### src/rtl/clk_div_pkg.sv
// Shared types and helpers for the programmable clock divider.
package clk_div_pkg;

    localparam int unsigned DefCntW = 8;

    typedef enum logic [1:0] {
        StIdle,
        StRun,
        StStopPend
    } state_e;

    // Config word at the default counter width.
    typedef struct packed {
        logic [DefCntW-1:0] period;
        logic [DefCntW-1:0] high;
    } cfg_t;

    // A usable config needs at least one high and one low cycle per period.
    function automatic logic cfg_is_valid(input int unsigned period, input int unsigned high);
        return (period >= 2) && (high != 0) && (high < period);
    endfunction

endpackage

### src/rtl/clk_div_core.sv
// Period counter and high/low comparator; clk_out is registered from next-cycle values.
module clk_div_core
    import clk_div_pkg::*;
#(
    parameter int unsigned CNT_W = DefCntW
) (
    input  logic             clk_in,
    input  logic             reset,
    input  logic             run,     // block is running in the next cycle
    input  logic             load,    // restart the count at zero (leaving idle)
    input  logic [CNT_W-1:0] period,  // period in effect this cycle
    input  logic [CNT_W-1:0] high,    // high time in effect next cycle
    output logic             clk_out,
    output logic             wrap
);

    logic [CNT_W-1:0] cnt_q, cnt_d;
    logic             clk_q, clk_d;

    // Last cycle of the period; cnt stays 0 when idle and period >= 2, so idle never wraps.
    assign wrap    = (cnt_q == period - CNT_W'(1));
    assign clk_out = clk_q;

    // Next count and next output level.
    always_comb begin
        cnt_d = cnt_q + CNT_W'(1);
        if (!run || load || wrap) begin
            cnt_d = '0;
        end
        clk_d = run && (cnt_d < high);
    end

    // Counter and output register.
    always_ff @(posedge clk_in or negedge reset) begin
        if (!reset) begin
            cnt_q <= '0;
            clk_q <= 1'b0;
        end else begin
            cnt_q <= cnt_d;
            clk_q <= clk_d;
        end
    end

endmodule

### src/rtl/clk_div_ctrl.sv
// Run-time controller: start/stop FSM, pending config slot and config validation.
module clk_div_ctrl
    import clk_div_pkg::*;
#(
    parameter int unsigned CNT_W      = DefCntW,
    parameter int unsigned DEF_PERIOD = 10,
    parameter int unsigned DEF_HIGH   = 6
) (
    input  logic             clk_in,
    input  logic             reset,
    input  logic             enable,
    input  logic             cfg_valid,
    output logic             cfg_ready,
    input  logic [CNT_W-1:0] cfg_period,
    input  logic [CNT_W-1:0] cfg_high,
    output logic             cfg_err,
    output logic             clk_out,
    output logic             period_tick,
    output logic             running,
    output logic [CNT_W-1:0] cur_period,
    output logic [CNT_W-1:0] cur_high
);

    typedef struct packed {
        logic [CNT_W-1:0] period;
        logic [CNT_W-1:0] high;
    } slot_t;

    if (CNT_W < 2 || CNT_W > 31) begin : g_bad_width
        $error("clk_div_ctrl: CNT_W must be in 2..31");
    end
    if (DEF_PERIOD >= (32'd1 << CNT_W) || !cfg_is_valid(DEF_PERIOD, DEF_HIGH)) begin : g_bad_def
        $error("clk_div_ctrl: DEF_PERIOD/DEF_HIGH invalid");
    end

    state_e state_q, state_d;
    slot_t  cur_q, cur_d;
    slot_t  slot_q, slot_d;
    slot_t  cfg_in;
    logic   slot_full_q, slot_full_d;
    logic   err_q, err_d;
    logic   wrap;
    logic   cfg_fire;
    logic   cfg_ok;

    assign cfg_in     = '{period: cfg_period, high: cfg_high};
    assign cfg_fire   = cfg_valid && cfg_ready;
    assign cfg_ok     = cfg_is_valid(32'(cfg_period), 32'(cfg_high));
    assign cfg_err    = err_q;
    assign cur_period = cur_q.period;
    assign cur_high   = cur_q.high;

    // State register.
    always_ff @(posedge clk_in or negedge reset) begin
        if (!reset) begin
            state_q <= StIdle;
        end else begin
            state_q <= state_d;
        end
    end

    // Next state: a stop only takes effect on a wrap, and re-enabling cancels it.
    always_comb begin
        state_d = state_q;
        unique case (state_q)
            StIdle: begin
                if (enable) state_d = StRun;
            end
            StRun: begin
                if (!enable) state_d = wrap ? StIdle : StStopPend;
            end
            StStopPend: begin
                if (enable)    state_d = StRun;
                else if (wrap) state_d = StIdle;
            end
            default: state_d = StIdle;
        endcase
    end

    // FSM outputs.
    always_comb begin
        running     = (state_q != StIdle);
        cfg_ready   = !slot_full_q;
        period_tick = wrap;
    end

    // Config routing: straight to cur_* when idle, via the pending slot when running.
    always_comb begin
        cur_d       = cur_q;
        slot_d      = slot_q;
        slot_full_d = slot_full_q;
        err_d       = cfg_fire && !cfg_ok;
        if (state_q == StIdle) begin
            // A config accepted on the stopping wrap is still in the slot; flush it now.
            if (slot_full_q) begin
                cur_d       = slot_q;
                slot_full_d = 1'b0;
            end
            if (cfg_fire && cfg_ok) cur_d = cfg_in;
        end else begin
            if (wrap && slot_full_q) begin
                cur_d       = slot_q;
                slot_full_d = 1'b0;
            end
            // cfg_fire implies the slot was empty, so this never collides with the apply above.
            if (cfg_fire && cfg_ok) begin
                slot_d      = cfg_in;
                slot_full_d = 1'b1;
            end
        end
    end

    // Config registers.
    always_ff @(posedge clk_in or negedge reset) begin
        if (!reset) begin
            cur_q       <= '{period: CNT_W'(DEF_PERIOD), high: CNT_W'(DEF_HIGH)};
            slot_q      <= '0;
            slot_full_q <= 1'b0;
            err_q       <= 1'b0;
        end else begin
            cur_q       <= cur_d;
            slot_q      <= slot_d;
            slot_full_q <= slot_full_d;
            err_q       <= err_d;
        end
    end

    clk_div_core #(
        .CNT_W (CNT_W)
    ) u_core (
        .clk_in  (clk_in),
        .reset   (reset),
        .run     (state_d != StIdle),
        .load    (state_q == StIdle),
        .period  (cur_q.period),
        .high    (cur_d.high),
        .clk_out (clk_out),
        .wrap    (wrap)
    );

endmodule

### config.mk
export PLATFORM = ihp-sg13g2
export DESIGN_NAME = clk_div_ctrl
export DESIGN_NICKNAME = d
export VERILOG_FILES = /design/src/rtl/clk_div_pkg.sv /design/src/rtl/clk_div_core.sv /design/src/rtl/clk_div_ctrl.sv
export SDC_FILE = /design/constraint.sdc
export NUM_CORES = 1
export LEC_CHECK = 0
export BUFFER_PORTS_ARGS = -buffer_cell sg13g2_buf_2
export CAP_MARGIN = 20
export CORE_MARGIN = 25
export CORE_UTILIZATION = 58
export DETAILED_ROUTE_END_ITERATION = 8
export PLACE_DENSITY = 0.82
export SLEW_MARGIN = 20
export SYNTH_ARGS = -nofsm -noshare
export SYNTH_HDL_FRONTEND = slang
export SYNTH_SLANG_ARGS = --single-unit
### constraint.sdc
create_clock -name clk_in -period 2.15 [get_ports clk_in]
set_input_delay 0.1075 -clock clk_in [delete_from_list [all_inputs] [get_ports clk_in]]
set_output_delay 0.1075 -clock clk_in [all_outputs]
set_load 0.05 [all_outputs]
======== Word level (Yosys, flattened, before mapping) ========
Cells that the tools add are included.
operators by class
  equality and inequality tests ........... 4
  div/mod/pow operators ................... 0
  shifts and indexed selects .............. 0
  muxes and demuxes ....................... 14
  reduce and logical (&&, ||, !) cells .... 20
  bitwise logic cells ..................... 1
  magnitude comparators ................... 3
  multiply operators ...................... 0
  $add $sub $neg .......................... 2
operators with widths
  operator                                                                              count
  16-bit two-way mux                                                                    4
  8-bit < comparator                                                                    2
  2-bit two-way mux                                                                     5
  8-bit by 1-bit adder with 8-bit output (second input constant)                        1
  8-bit equality test                                                                   1
  8-bit by 2-bit greater-or-equal comparator with 1-bit output (second input constant)  1
  8-bit two-way mux                                                                     1
  8-bit nonzero test                                                                    1
  8-bit by 1-bit subtractor with 8-bit output (second input constant)                   1
  1-bit logical AND                                                                     7
  2-bit one-hot mux with 3 select lines                                                 1
  2-bit nonzero test                                                                    3
  2-bit AND reduction                                                                   2
  1-bit zero test                                                                       3
  1-bit two-way mux                                                                     3
  3-bit inequality test (second input constant)                                         1
  3-bit nonzero test                                                                    1
  2-bit by 1-bit equality test with 1-bit output (second input constant)                1
  2-bit equality test (second input constant)                                           1
  2-bit zero test                                                                       1
  1-bit logical OR                                                                      2
  1-bit inverter                                                                        1
word-level totals
  input port bits ......................... 20
  bits in latches ......................... 0
  ROM bits ................................ 0
  word-level logic and storage cells ...... 53
  output and inout bits ................... 21
  flip-flop bits (word level) ............. 45
  bits in writable memories ............... 0
  memories ................................ 0

======== Longest topological paths before layout ========
Gate-level depths: netlist of run 1.
  word-level depth ........................ 12
  mapped depth ............................ 14
  depth with buffers taken out ............ 12

======== Hierarchy ========
Synthesis of run 1 repeated with hierarchy kept, for this count alone.
unflattened totals
  cell total of the unflattened synthesis .. 329
  area total of the unflattened synthesis .. 5292.3 µm²
by module, submodules not included
  module        seq. area each (µm²)  area each (µm²)  cells an instance  instances
  clk_div_ctrl  1763.6                3572.5           199                1
  clk_div_core  440.9                 1719.9           130                1

======== Least setup slack after synthesis of run 1 ========
OpenSTA, ideal clock, no wires.
  path type ............................... flip-flop to flip-flop
  start ................................... register cur_q (netlist bit cur_period[0])
  end ..................................... register u_core.clk_q (netlist: u_core.clk_out)
  stages on the path, launching flop included .. 14
  library setup time ...................... 0.134 ns
  data arrival time ....................... 1.863 ns
  required time ........................... 2.016 ns
  path buffers ............................ 1
  setup slack ............................. 0.153 ns
  period minus slack after synthesis ...... 1.997 ns
  cells stage by stage .................... dfrbpq_1 -> nor2b_2 -> nand4_1 -> xnor2_1 -> a221oi_1 -> or3_1 -> buf_8 -> inv_8 -> nor3_2 -> a21o_1 -> nor4_2 -> nor4_2 -> a21o_1 -> a221oi_1
on the way
  cells in the longest elaborated chain, start to end .. 12
  elaborated cells between the ends (all ways) .. 17
  those cells by class .................... 1 x add/sub; 1 x order compare; 1 x eq/ne; 8 x mux; 6 x reduce/logical
ends and longest elaborated chain
  what                                           RTL line                                source
  start, declared                                clk_div_ctrl.sv:37                      slot_t cur_q, cur_d;
  start signal, assigned                         clk_div_ctrl.sv:116                     cur_q <= '{period: CNT_W'(DEF_PERIOD), high: CNT_W'(DEF_HIGH)};
  start signal, assigned                         clk_div_ctrl.sv:121                     cur_q <= cur_d;
  8-bit by 1-bit subtractor with 8-bit output *  clk_div_core.sv:21                      assign wrap = (cnt_q == period - CNT_W'(1));
  8-bit equality test *                          clk_div_core.sv:21
  named net period_tick                          clk_div_ctrl.sv:18                      output logic period_tick,
  2-bit two-way mux, on equally long branches    clk_div_ctrl.sv:74, clk_div_ctrl.sv:70
  2-bit two-way mux, on equally long branches    clk_div_ctrl.sv:73, clk_div_ctrl.sv:70
  2-bit one-hot mux with 3 select lines          clk_div_ctrl.sv:65                      unique case (state_q)
  2-bit nonzero test                             clk_div_ctrl.sv:133                     .run (state_d != StIdle),
  1-bit zero test                                clk_div_core.sv:27                      if (!run || load || wrap) begin
  1-bit logical OR                               clk_div_core.sv:27
  1-bit logical OR *                             clk_div_core.sv:27
  8-bit two-way mux *                            clk_div_core.sv:27
  named net u_core.cnt_d[4]                      clk_div_core.sv:17                      logic [CNT_W-1:0] cnt_q, cnt_d;
  8-bit < comparator *                           clk_div_core.sv:30                      clk_d = run && (cnt_d < high);
  1-bit logical AND *                            clk_div_core.sv:30
  named net u_core.clk_d                         clk_div_core.sv:18                      logic clk_q, clk_d;
  end signal, assigned                           clk_div_core.sv:40                      clk_q <= clk_d;
  end, declared                                  clk_div_core.sv:18
Mark *: on every way through the listed nets, which the timed path passes. The rest lies on a longest branch. The select of a mux whose other input is x is not followed.
A chain may end at the register's enable or synchronous reset.

======== Worst setup path in the final report of run 1 ========
  start ................................... register cur_q (netlist bit cur_period[1])
  end ..................................... register u_core.clk_q (netlist: u_core.clk_out)
on the way
  cells in the longest elaborated chain, start to end .. 12
  elaborated cells between the ends (all ways) .. 17
  those cells by class .................... 1 x add/sub; 1 x order compare; 1 x eq/ne; 8 x mux; 6 x reduce/logical
ends and longest elaborated chain
  what                                           RTL line
  8-bit by 1-bit subtractor with 8-bit output *  clk_div_core.sv:21
  8-bit equality test *                          clk_div_core.sv:21
  2-bit two-way mux, on equally long branches    clk_div_ctrl.sv:74, clk_div_ctrl.sv:70
  2-bit two-way mux, on equally long branches    clk_div_ctrl.sv:73, clk_div_ctrl.sv:70
  2-bit one-hot mux with 3 select lines          clk_div_ctrl.sv:65
  2-bit nonzero test                             clk_div_ctrl.sv:133
  1-bit zero test                                clk_div_core.sv:27
  1-bit logical OR (2 in a row)                  clk_div_core.sv:27
  8-bit two-way mux                              clk_div_core.sv:27
  8-bit < comparator                             clk_div_core.sv:30
  1-bit logical AND *                            clk_div_core.sv:30
  named net u_core.clk_d                         clk_div_core.sv:18
Marks and branches as above.

==> results of run 1 <==
-- worst max-delay path, delay by kind of cell, from the launching register on --
family	cells	cell delay (ns)
buf+inv	3	0.34
compound gates	4	0.42
flops	1	0.18
simple gates	6	0.80
mux	1	0.17
-- cell families after synthesis --
kind of cell | Yosys count | synth area share
AO/OA/AOI/OAI | 56 | 0.123
AND/OR/NAND/NOR | 117 | 0.215
flip-flops | 45 | 0.453
buffers and inverters | 36 | 0.0492
multiplexers | 34 | 0.127
XOR/XNOR | 11 | 0.0328
-- sequential cells by signal, indices dropped and copies added, names as in the netlist --
| register | cells |
|---|---|
| slot_q | 16 |
| cfg_err | 1 |
| u_core.cnt_q | 8 |
| cur_period | 8 |
| state_q | 2 |
| slot_full_q | 1 |
| u_core.clk_out | 1 |
| cur_high | 8 |
-- metal layers --
| metal | up-vias | routed length (microns) | track usage |
|---|---|---|---|
| Metal1 | 1227 | - | - |
| Metal2 | 1133 | 5150 | 0.179 |
| Metal3 | 55 | 4550 | 0.112 |
| Metal4 | 4 | 262 | 0 |
| Metal5 | - | 13 | 0 |
-- stage by stage --
stage	cells	setup WS, ns	hold WS (ns)	util	setup TNS, ns
after global placement	354	0.115	0.239	0.675	0
after CTS	369	0.0363	0.0475	0.700	0
after floorplan	299	0.153	0.163	-	0
after detailed placement	354	0.0189	0.231	0.675	0
after global routing	372	-0.0291	0.0472	0.704	-0.0291
final	372	0.0926	0.0638	0.704	0
-- power breakdown --
part	switching [mW]	internal [mW]	total, mW
Combinational	0.761	0.517	1.28
Sequential	0.146	1.56	1.70
Clock	0.183	0.158	0.341
-- area by class of cell --
class                      count  area (sq um)  share of cell area
clock buffer                   9           131              0.0235
multi-input combinational    218          2430               0.438
timing repair buffer          69           602               0.109
clock inverter                 3          16.3             0.00294
inverter                      28           165              0.0297
sequential                    45          2210               0.398
-- Yosys cell counts, drive strengths merged, types with 2 or more instances --
master / count
dfrbpq: 45
nor2: 38
mux2: 34
inv: 28
nand2: 18
o21ai: 18
a21oi: 14
nor2b: 13
nor4: 11
a221oi: 10
buf: 8
nor3: 8
a21o: 7
a22oi: 7
nand2b: 7
xnor2: 7
nand3: 6
and2: 5
or2: 5
xor2: 4
nand4: 2
or3: 2
-- worst paths after layout --
kind                                  end  slack, ns  cells after the start
min in group asynchronous     slot_full_q       0.10                      1
hold / removal              cur_period[1]       0.06                      2
max in group asynchronous     cur_high[2]       1.39                      4
setup / recovery           u_core.clk_out       0.09                     14
setup reg to reg           u_core.clk_out       0.09                     14
hold reg to reg             cur_period[3]       0.29                      1
-- repair_timing --
item                                   in CTS  in global routing
resized for setup                           0                  3
endpoints found under the hold margin       1                  0
setup endpoints to repair                   1                  1
setup buffers                               2                  3
pin swaps                                   1                  2
hold buffers                                1                  0
==> results.json, run 1 <==
{
  "postLayoutCellArea_sq_mm": 0.00555,
  "core_region_area_sq_mm": 0.00789,
  "drive_gt1_frac": 0.169,
  "status": "completed",
  "slowest_delay_ns": 0.19,
  "fanout_violations": 0,
  "grt_pass1_wl_microns": 15900,
  "leakage_nw": 176,
  "p_per_area_mw_per_mm2": 599,
  "fp.dieW_microns": 142,
  "arrival_ns": 2.15,
  "path_max_fanout": 5,
  "drtAntennaViolNets": 0,
  "maxCapViolCount": 0,
  "ys_top_cells_by_area": "dfrbpq_1 (45%), mux2_1 (13%), nor2_1 (5.7%)",
  "placed_area_sq_mm": 0.00532,
  "synthesis.area_sq_mm": 0.00487,
  "clock-sinks": 45,
  "num_vias": 2419,
  "cts_max_level": 3,
  "die_y_microns": 142,
  "worstReg2RegStart": "cur_period[1]",
  "die_area_sq_mm": 0.0200,
  "layout_commonest_cell": "dfrbpq_1",
  "critical_path_class": "reg2reg",
  "irDropWorstVdd_uv": 4680,
  "synth-main-ff-cell": "dfrbpq_1",
  "synth_cell_types": 30,
  "timing.hold.worst.class": "in2reg",
  "slew_violations": 0,
  "grt_max_degree": 9,
  "netlist_instances": 299,
  "cts.reportedPaths.clkPinSlew_ns": 0.05,
  "io_pins": 41,
  "yosysWarnings": 1,
  "routed_wl_microns": 9970,
  "ys_seq_area_frac": 0.453,
  "critPathRequiredTime_ns": 2.25,
  "antenna_cells": 0,
  "nNetsFinal": 391,
  "tightest_slew_ns": 0.264,
  "final_cell_mix": "dfrbpq_1 (44), buf_2 (42), nor2_1 (38)",
  "syn_nets": 319,
  "period_share": 0.957,
  "critPathLaunchType": "flop",
  "maxSlewHeadroom": 0.895,
  "via_per_inst": 6.50,
  "crit_path_start": "cur_period[1]",
  "drt_first_pass_iters": 4,
  "end_kind": "flop",
  "netlist.area_leader.share": 0.453,
  "cts-root-buf": "buf_4",
  "cts_made_buffers": 9,
  "antenna_found_initial": 0,
  "remaining_drc_errors": 0,
  "track_usage": 0.0709,
  "place.port_buffers": 40,
  "first_global_vias": 2482,
  "final_hold_viol_count": 0,
  "areaGrowthSynthToFinish_pct": 14.1,
  "yosys.area.top_type": "dfrbpq_1",
  "dr.first_iter.drc_count": 210,
  "total_power_mw": 3.32,
  "worst_path_max_delay_cell": "nor4_1",
  "synth.avg_cell_area_sq_um": 16.3,
  "period_needed_ns": 2.06,
  "gp_congestion": 0.502,
  "max_freq_ghz": 0.486,
  "dp_hpwl_microns": 7940,
  "grt_remaining_overflow": 0,
  "num_rows": 23,
  "n_tap_cell": 0,
  "crit_chain": "buf_1 > nand2b_2 > nor4_1 > a21o_1 > o21ai_1 > nor3_2 > buf_8 > buf_1 > mux2_1 > nor2_1 > or2_1 > a21oi_1 > nor4_1 > a221oi_1",
  "clock_latency_ns": 0.23,
  "finClkSkew_ns": 0.00407,
  "routedWlPerCell_microns": 26.8,
  "nFillCells": 385,
  "ys_ff_latch": 45,
  "start_util": 0.617,
  "finalSetupViolCount": 0,
  "cts_buffer_depth": 2,
  "cts_tree": "built",
  "min_from": "cfg_period[1]"
}
(Power assumes the default switching activity.)
==> run 2, diff against run 1 <==
Settings changed: CORE_UTILIZATION 58 to 40, PLACE_DENSITY 0.82 to 0.6.
==> run 2 against run 1 <==
Die area grew 28%. Final area is 0.16% higher. Via count shrank 2.3%. Power is essentially flat. Combinational power about the same. Critical path depth did not move. Clock skew is 0.0032 ns higher. First-iteration DRC count down 35%. Register-to-register slack gained 0.07 ns. Sequential power is essentially flat. Core utilization is 22 points lower. Routed wire length grew 6.4%. Highest routed layer is now Metal4.
==> results.json, run 2 (synthesized netlist as in run 1, its figures left out) <==
{
  "irDropWorstVdd_uv": 5380,
  "critical_path_class": "reg2reg",
  "grt_pass1_wl_microns": 16800,
  "route.metal3.wl_microns": 5000,
  "remaining_drc_errors": 0,
  "cts_buffer_depth": 2,
  "io_pins": 41,
  "cp.buffers_inverters": 3,
  "maxCapViolCount": 0,
  "critPathLaunchType": "flop",
  "whs_ns": 0.0575,
  "path_max_fanout": 6,
  "max_freq_ghz": 0.503,
  "fanout_violations": 0,
  "nNetsFinal": 391,
  "cts_tree": "built",
  "drt_first_pass_iters": 4,
  "wl_metal4_microns": 201,
  "finClkSkew_ns": 0.00725,
  "tightest_slew_ns": 0.246,
  "final_cell_mix": "dfrbpq_1 (44), buf_2 (41), nor2_1 (38)",
  "p_per_area_mw_per_mm2": 598,
  "wl_metal2_microns": 5410,
  "cts.reportedPaths.clkPinSlew_ns": 0.05,
  "setup_tns_ns": 0,
  "finalSetupViolCount": 0,
  "total_power_mw": 3.32,
  "end_kind": "flop",
  "slew_violations": 0,
  "timing.hold.worst.class": "in2reg",
  "via_per_inst": 6.35,
  "clock_latency_ns": 0.23,
  "period_share": 0.925,
  "place.port_buffers": 40,
  "cts_max_level": 3,
  "placed_area_sq_mm": 0.00531,
  "grt_max_degree": 9,
  "cts-root-buf": "buf_4",
  "routedWlPerCell_microns": 28.5,
  "cp_top_family": "simple AND/OR/NAND/NOR gates",
  "antenna_cells": 0,
  "antenna_found_initial": 0,
  "areaGrowthSynthToFinish_pct": 14.2,
  "slowest_delay_ns": 0.22,
  "layout_commonest_cell": "dfrbpq_1",
  "first_global_vias": 2526,
  "n_tap_cell": 0,
  "arrival_ns": 2.09,
  "top_layer_used": "Metal4",
  "drive_gt1_frac": 0.169,
  "gp_congestion": 0.481,
  "fp.dieW_microns": 160,
  "status": "completed",
  "grt_remaining_overflow": 0,
  "die_area_sq_mm": 0.0257,
  "nFillCells": 714,
  "leakage_nw": 397,
  "critPathRequiredTime_ns": 2.25,
  "period_needed_ns": 1.99,
  "dp_hpwl_microns": 8470,
  "cts_made_buffers": 9,
  "num_rows": 28,
  "rsz0062_at_grt": "no",
  "routed_wl_microns": 10600,
  "postLayoutCellArea_sq_mm": 0.00556,
  "crit_chain": "nor2b_2 > nand4_1 > buf_1 > nor2_1 > a221oi_1 > buf_2 > nor3_2 > buf_8 > mux2_1 > nor2_1 > or2_1 > a21oi_1 > nor4_1 > a221oi_1",
  "die_y_microns": 160,
  "largest_reg_flops": 16,
  "clock-sinks": 45,
  "dr.first_iter.drc_count": 136,
  "core_region_area_sq_mm": 0.0116,
  "final_hold_viol_count": 0,
  "top_register": "slot_q",
  "start_util": 0.420,
  "drtAntennaViolNets": 0,
  "track_usage": 0.0575,
  "maxSlewHeadroom": 0.902,
  "num_vias": 2363,
  "worst_path_max_delay_cell": "dfrbpq_1"
}
-- run 2: tightest hold or removal path: stages --
cell     delay [ns]
buf_2          0.06
nand2_1        0.05
nor2b_1        0.04
-- run 2: repair_timing --
item / 4_1_cts / 5_1_grt
gates resized for setup: 0 / 4
hold buffers: 1 / 0
pin swaps: 1 / 4
setup buffers: 1 / 5
setup endpoints to repair: 1 / 1
hold endpoints to repair: 1 / 0
-- run 2: layout make-up --
class | count | area (sq um) | area share
Clock inverter | 3 | 16.3 | 0.00294
Inverter | 28 | 165 | 0.0297
Clock buffer | 9 | 131 | 0.0235
Timing Repair Buffer | 69 | 601 | 0.108
Sequential cell | 45 | 2210 | 0.397
Multi-Input combinational cell | 218 | 2440 | 0.439
-- run 2: through the flow --
step           std cells  worst slack, ns   util
6_report             372            0.162  0.480
5_1_grt              372         0.000295  0.480
4_1_cts              367           0.0470  0.475
3_5_place_dp         353          0.00462  0.459
3_3_place_gp         353           0.0568  0.459
2_1_floorplan        299            0.153      -
-- run 2: worst paths after layout --
check	start	end	cells past startpoint	slack [ns]
max	cur_period[1]	u_core.clk_out	14	0.16
min	cfg_valid	cfg_err	3	0.06
max reg2reg	cur_period[1]	u_core.clk_out	14	0.16
min reg2reg	slot_q[9]	cur_period[1]	1	0.29
max in group asynchronous	reset	u_core.cnt_q[4]	3	1.49
min in group asynchronous	reset	cfg_err	1	0.08
-- run 2: layer usage --
metal   GRT usage  vias to the layer above
Metal5          0                        -
Metal4   0.000174                        0
Metal3     0.0970                       41
Metal2      0.137                     1101
Metal1          -                     1221
-- run 2: power breakdown --
part	internal (mW)	switching, mW
Combinational	0.514	0.746
Sequential	1.56	0.156
Clock	0.158	0.190
==> run 3, diff against run 2 <==
Settings changed: CELL_PAD_IN_SITES_DETAIL_PLACEMENT from default to 1, CELL_PAD_IN_SITES_GLOBAL_PLACEMENT from default to 2, CORE_UTILIZATION 40 to 38, PLACE_DENSITY 0.6 to 0.81.
==> run 3 against run 2 <==
Sequential share of layout area shrank 0.51 points. Final cell count up 2.4%. Clock power hardly changed. Routed wire length is 6.6% higher. Hold slack worse by 0.0030 ns. Die area grew 3.6%. First-iteration DRC count fell by 17%. Critical endpoint unchanged. Fmax barely moved. Final area up 1.3%. Critical path depth is 1 lower. Via count up 2.8%. Sequential power about the same.
==> results.json, run 3 (synthesized netlist as in run 1, its figures left out) <==
{
  "num_rows": 29,
  "largest_reg_flops": 16,
  "antenna_found_initial": 0,
  "global_route.usage.metal4": 0,
  "p_per_area_mw_per_mm2": 599,
  "whs_ns": 0.0545,
  "crit_chain": "buf_1 > nand2b_2 > nor4_2 > a21o_1 > o21ai_1 > nor3_2 > buf_8 > mux2_1 > a21o_1 > nor4_2 > nor4_2 > a21o_1 > a221oi_1",
  "tightest_slew_ns": 0.260,
  "fin_cells": 381,
  "end_kind": "flop",
  "setup_slack_ns": 0.162,
  "whs_endpoint": "slot_q[1]",
  "fp.dieW_microns": 163,
  "dp_hpwl_microns": 9180,
  "start_util": 0.395,
  "status": "completed",
  "arrival_ns": 2.08,
  "dpl_worst_slack_ns": 0.0217,
  "worst_path_max_delay_cell": "dfrbpq_2",
  "critical_path_class": "reg2reg",
  "path_max_fanout": 5,
  "worstReg2RegStart": "cur_period[1]",
  "grt_max_degree": 9,
  "grt_pass1_wl_microns": 17800,
  "period_needed_ns": 1.99,
  "cts_max_level": 3,
  "use_metal2": 0.146,
  "finalSetupViolCount": 0,
  "maxCapViolCount": 0,
  "drt_first_pass_iters": 4,
  "place.port_buffers": 40,
  "min_from": "cfg_high[1]",
  "maxSlewHeadroom": 0.896,
  "post-route-util": 0.457,
  "cts-root-buf": "buf_4",
  "antenna_cells": 0,
  "gp_congestion": 0.481,
  "drive_gt1_frac": 0.176,
  "nNetsFinal": 400,
  "n_tap_cell": 0,
  "min_path_cells": 3,
  "slowest_delay_ns": 0.19,
  "finClkSkew_ns": 0.00685,
  "routedWlPerCell_microns": 29.7,
  "remaining_drc_errors": 0,
  "use_metal3": 0.0997,
  "dr.first_iter.drc_count": 113,
  "core_region_area_sq_mm": 0.0123,
  "ff2ff_path_depth": 13,
  "final_cell_mix": "dfrbpq_1 (44), buf_2 (44), nor2_1 (38)",
  "cts.reportedPaths.clkPinSlew_ns": 0.05,
  "die_area_sq_mm": 0.0266,
  "irDropWorstVdd_uv": 3930,
  "critPathLaunchType": "flop",
  "grt_remaining_overflow": 0,
  "place_inst": 360,
  "first_global_vias": 2674,
  "clock-sinks": 45,
  "fanout_violations": 0,
  "cts_buffer_depth": 2,
  "final_hold_viol_count": 0,
  "io_pins": 41,
  "cts_tree": "built",
  "areaGrowthSynthToFinish_pct": 15.7,
  "drtAntennaViolNets": 0,
  "die_y_microns": 163,
  "routed_wl_microns": 11300,
  "r2r-end": "u_core.clk_out",
  "reg2reg_slack_ns": 0.16,
  "critPathRequiredTime_ns": 2.25,
  "timing.hold.worst.class": "in2reg",
  "track_usage": 0.0602,
  "via_per_inst": 6.37,
  "leakage_nw": 409,
  "clock_latency_ns": 0.24,
  "max_freq_ghz": 0.503,
  "top_register": "slot_q",
  "cts_made_buffers": 9,
  "slew_violations": 0,
  "period_share": 0.925,
  "grt-busiest-layer": "Metal2",
  "num_vias": 2428
}
run 3: critical path: cells and delay by family (launching register included):
| kind | cells | cell delay (ns) |
|---|---|---|
| buf+inv | 2 | 0.23 |
| flops | 1 | 0.19 |
| compound gates | 5 | 0.66 |
| mux | 1 | 0.19 |
| simple gates | 5 | 0.58 |
run 3: layout make-up:
class / count / area (sq um)
Multi-Input combinational cell: 218 / 2440
Fill cell: 863 / 6680
Timing Repair Buffer: 78 / 671
Sequential cell: 45 / 2210
Clock buffer: 9 / 131
Clock inverter: 3 / 16.3
Inverter: 28 / 167
run 3: per-stage QoR:
step | power (mW) | TNS [ns] | cell area, sq um
after CTS | 3.36 | 0 | 5560
after global placement | 2.99 | 0 | 5370
final | 3.37 | 0 | 5630
after global routing | 3.58 | -0.0172 | 5630
after detailed placement | 3.01 | 0 | 5370
after floorplan | 2.59 | 0 | 4870
run 3: repair_timing:
action	4_1_cts	5_1_grt
hold endpoints to repair	1	0
setup endpoints to repair	1	1
setup buffers	2	6
hold buffers	1	0
pin swaps	1	6
resized for setup	0	7
run 3: how the worst max path moves through the flow:
stage,startpoint,endpoint,slack [ns],cells past startpoint
2_1_floorplan,cur_period[0],u_core.clk_out,0.15,13
3_3_place_gp,cur_period[3],u_core.clk_out,0.08,12
3_5_place_dp,cur_period[3],u_core.clk_out,0.02,12
4_1_cts,cur_period[3],u_core.clk_out,0.12,13
5_1_grt,cur_period[1],u_core.clk_out,-0.02,13
6_report,cur_period[1],u_core.clk_out,0.16,13
run 3: per-layer routing:
| layer | wire length (microns) | up-vias |
|---|---|---|
| Metal1 | - | 1243 |
| Metal4 | 68 | 0 |
| Metal3 | 5240 | 17 |
| Metal5 | 0 | - |
| Metal2 | 6000 | 1168 |
run 3: power by group:
part	switching (mW)	total, mW	internal, mW
combinational	0.772	1.31	0.536
sequential	0.156	1.71	1.56
clock	0.193	0.352	0.158
total	1.12	3.37	2.25
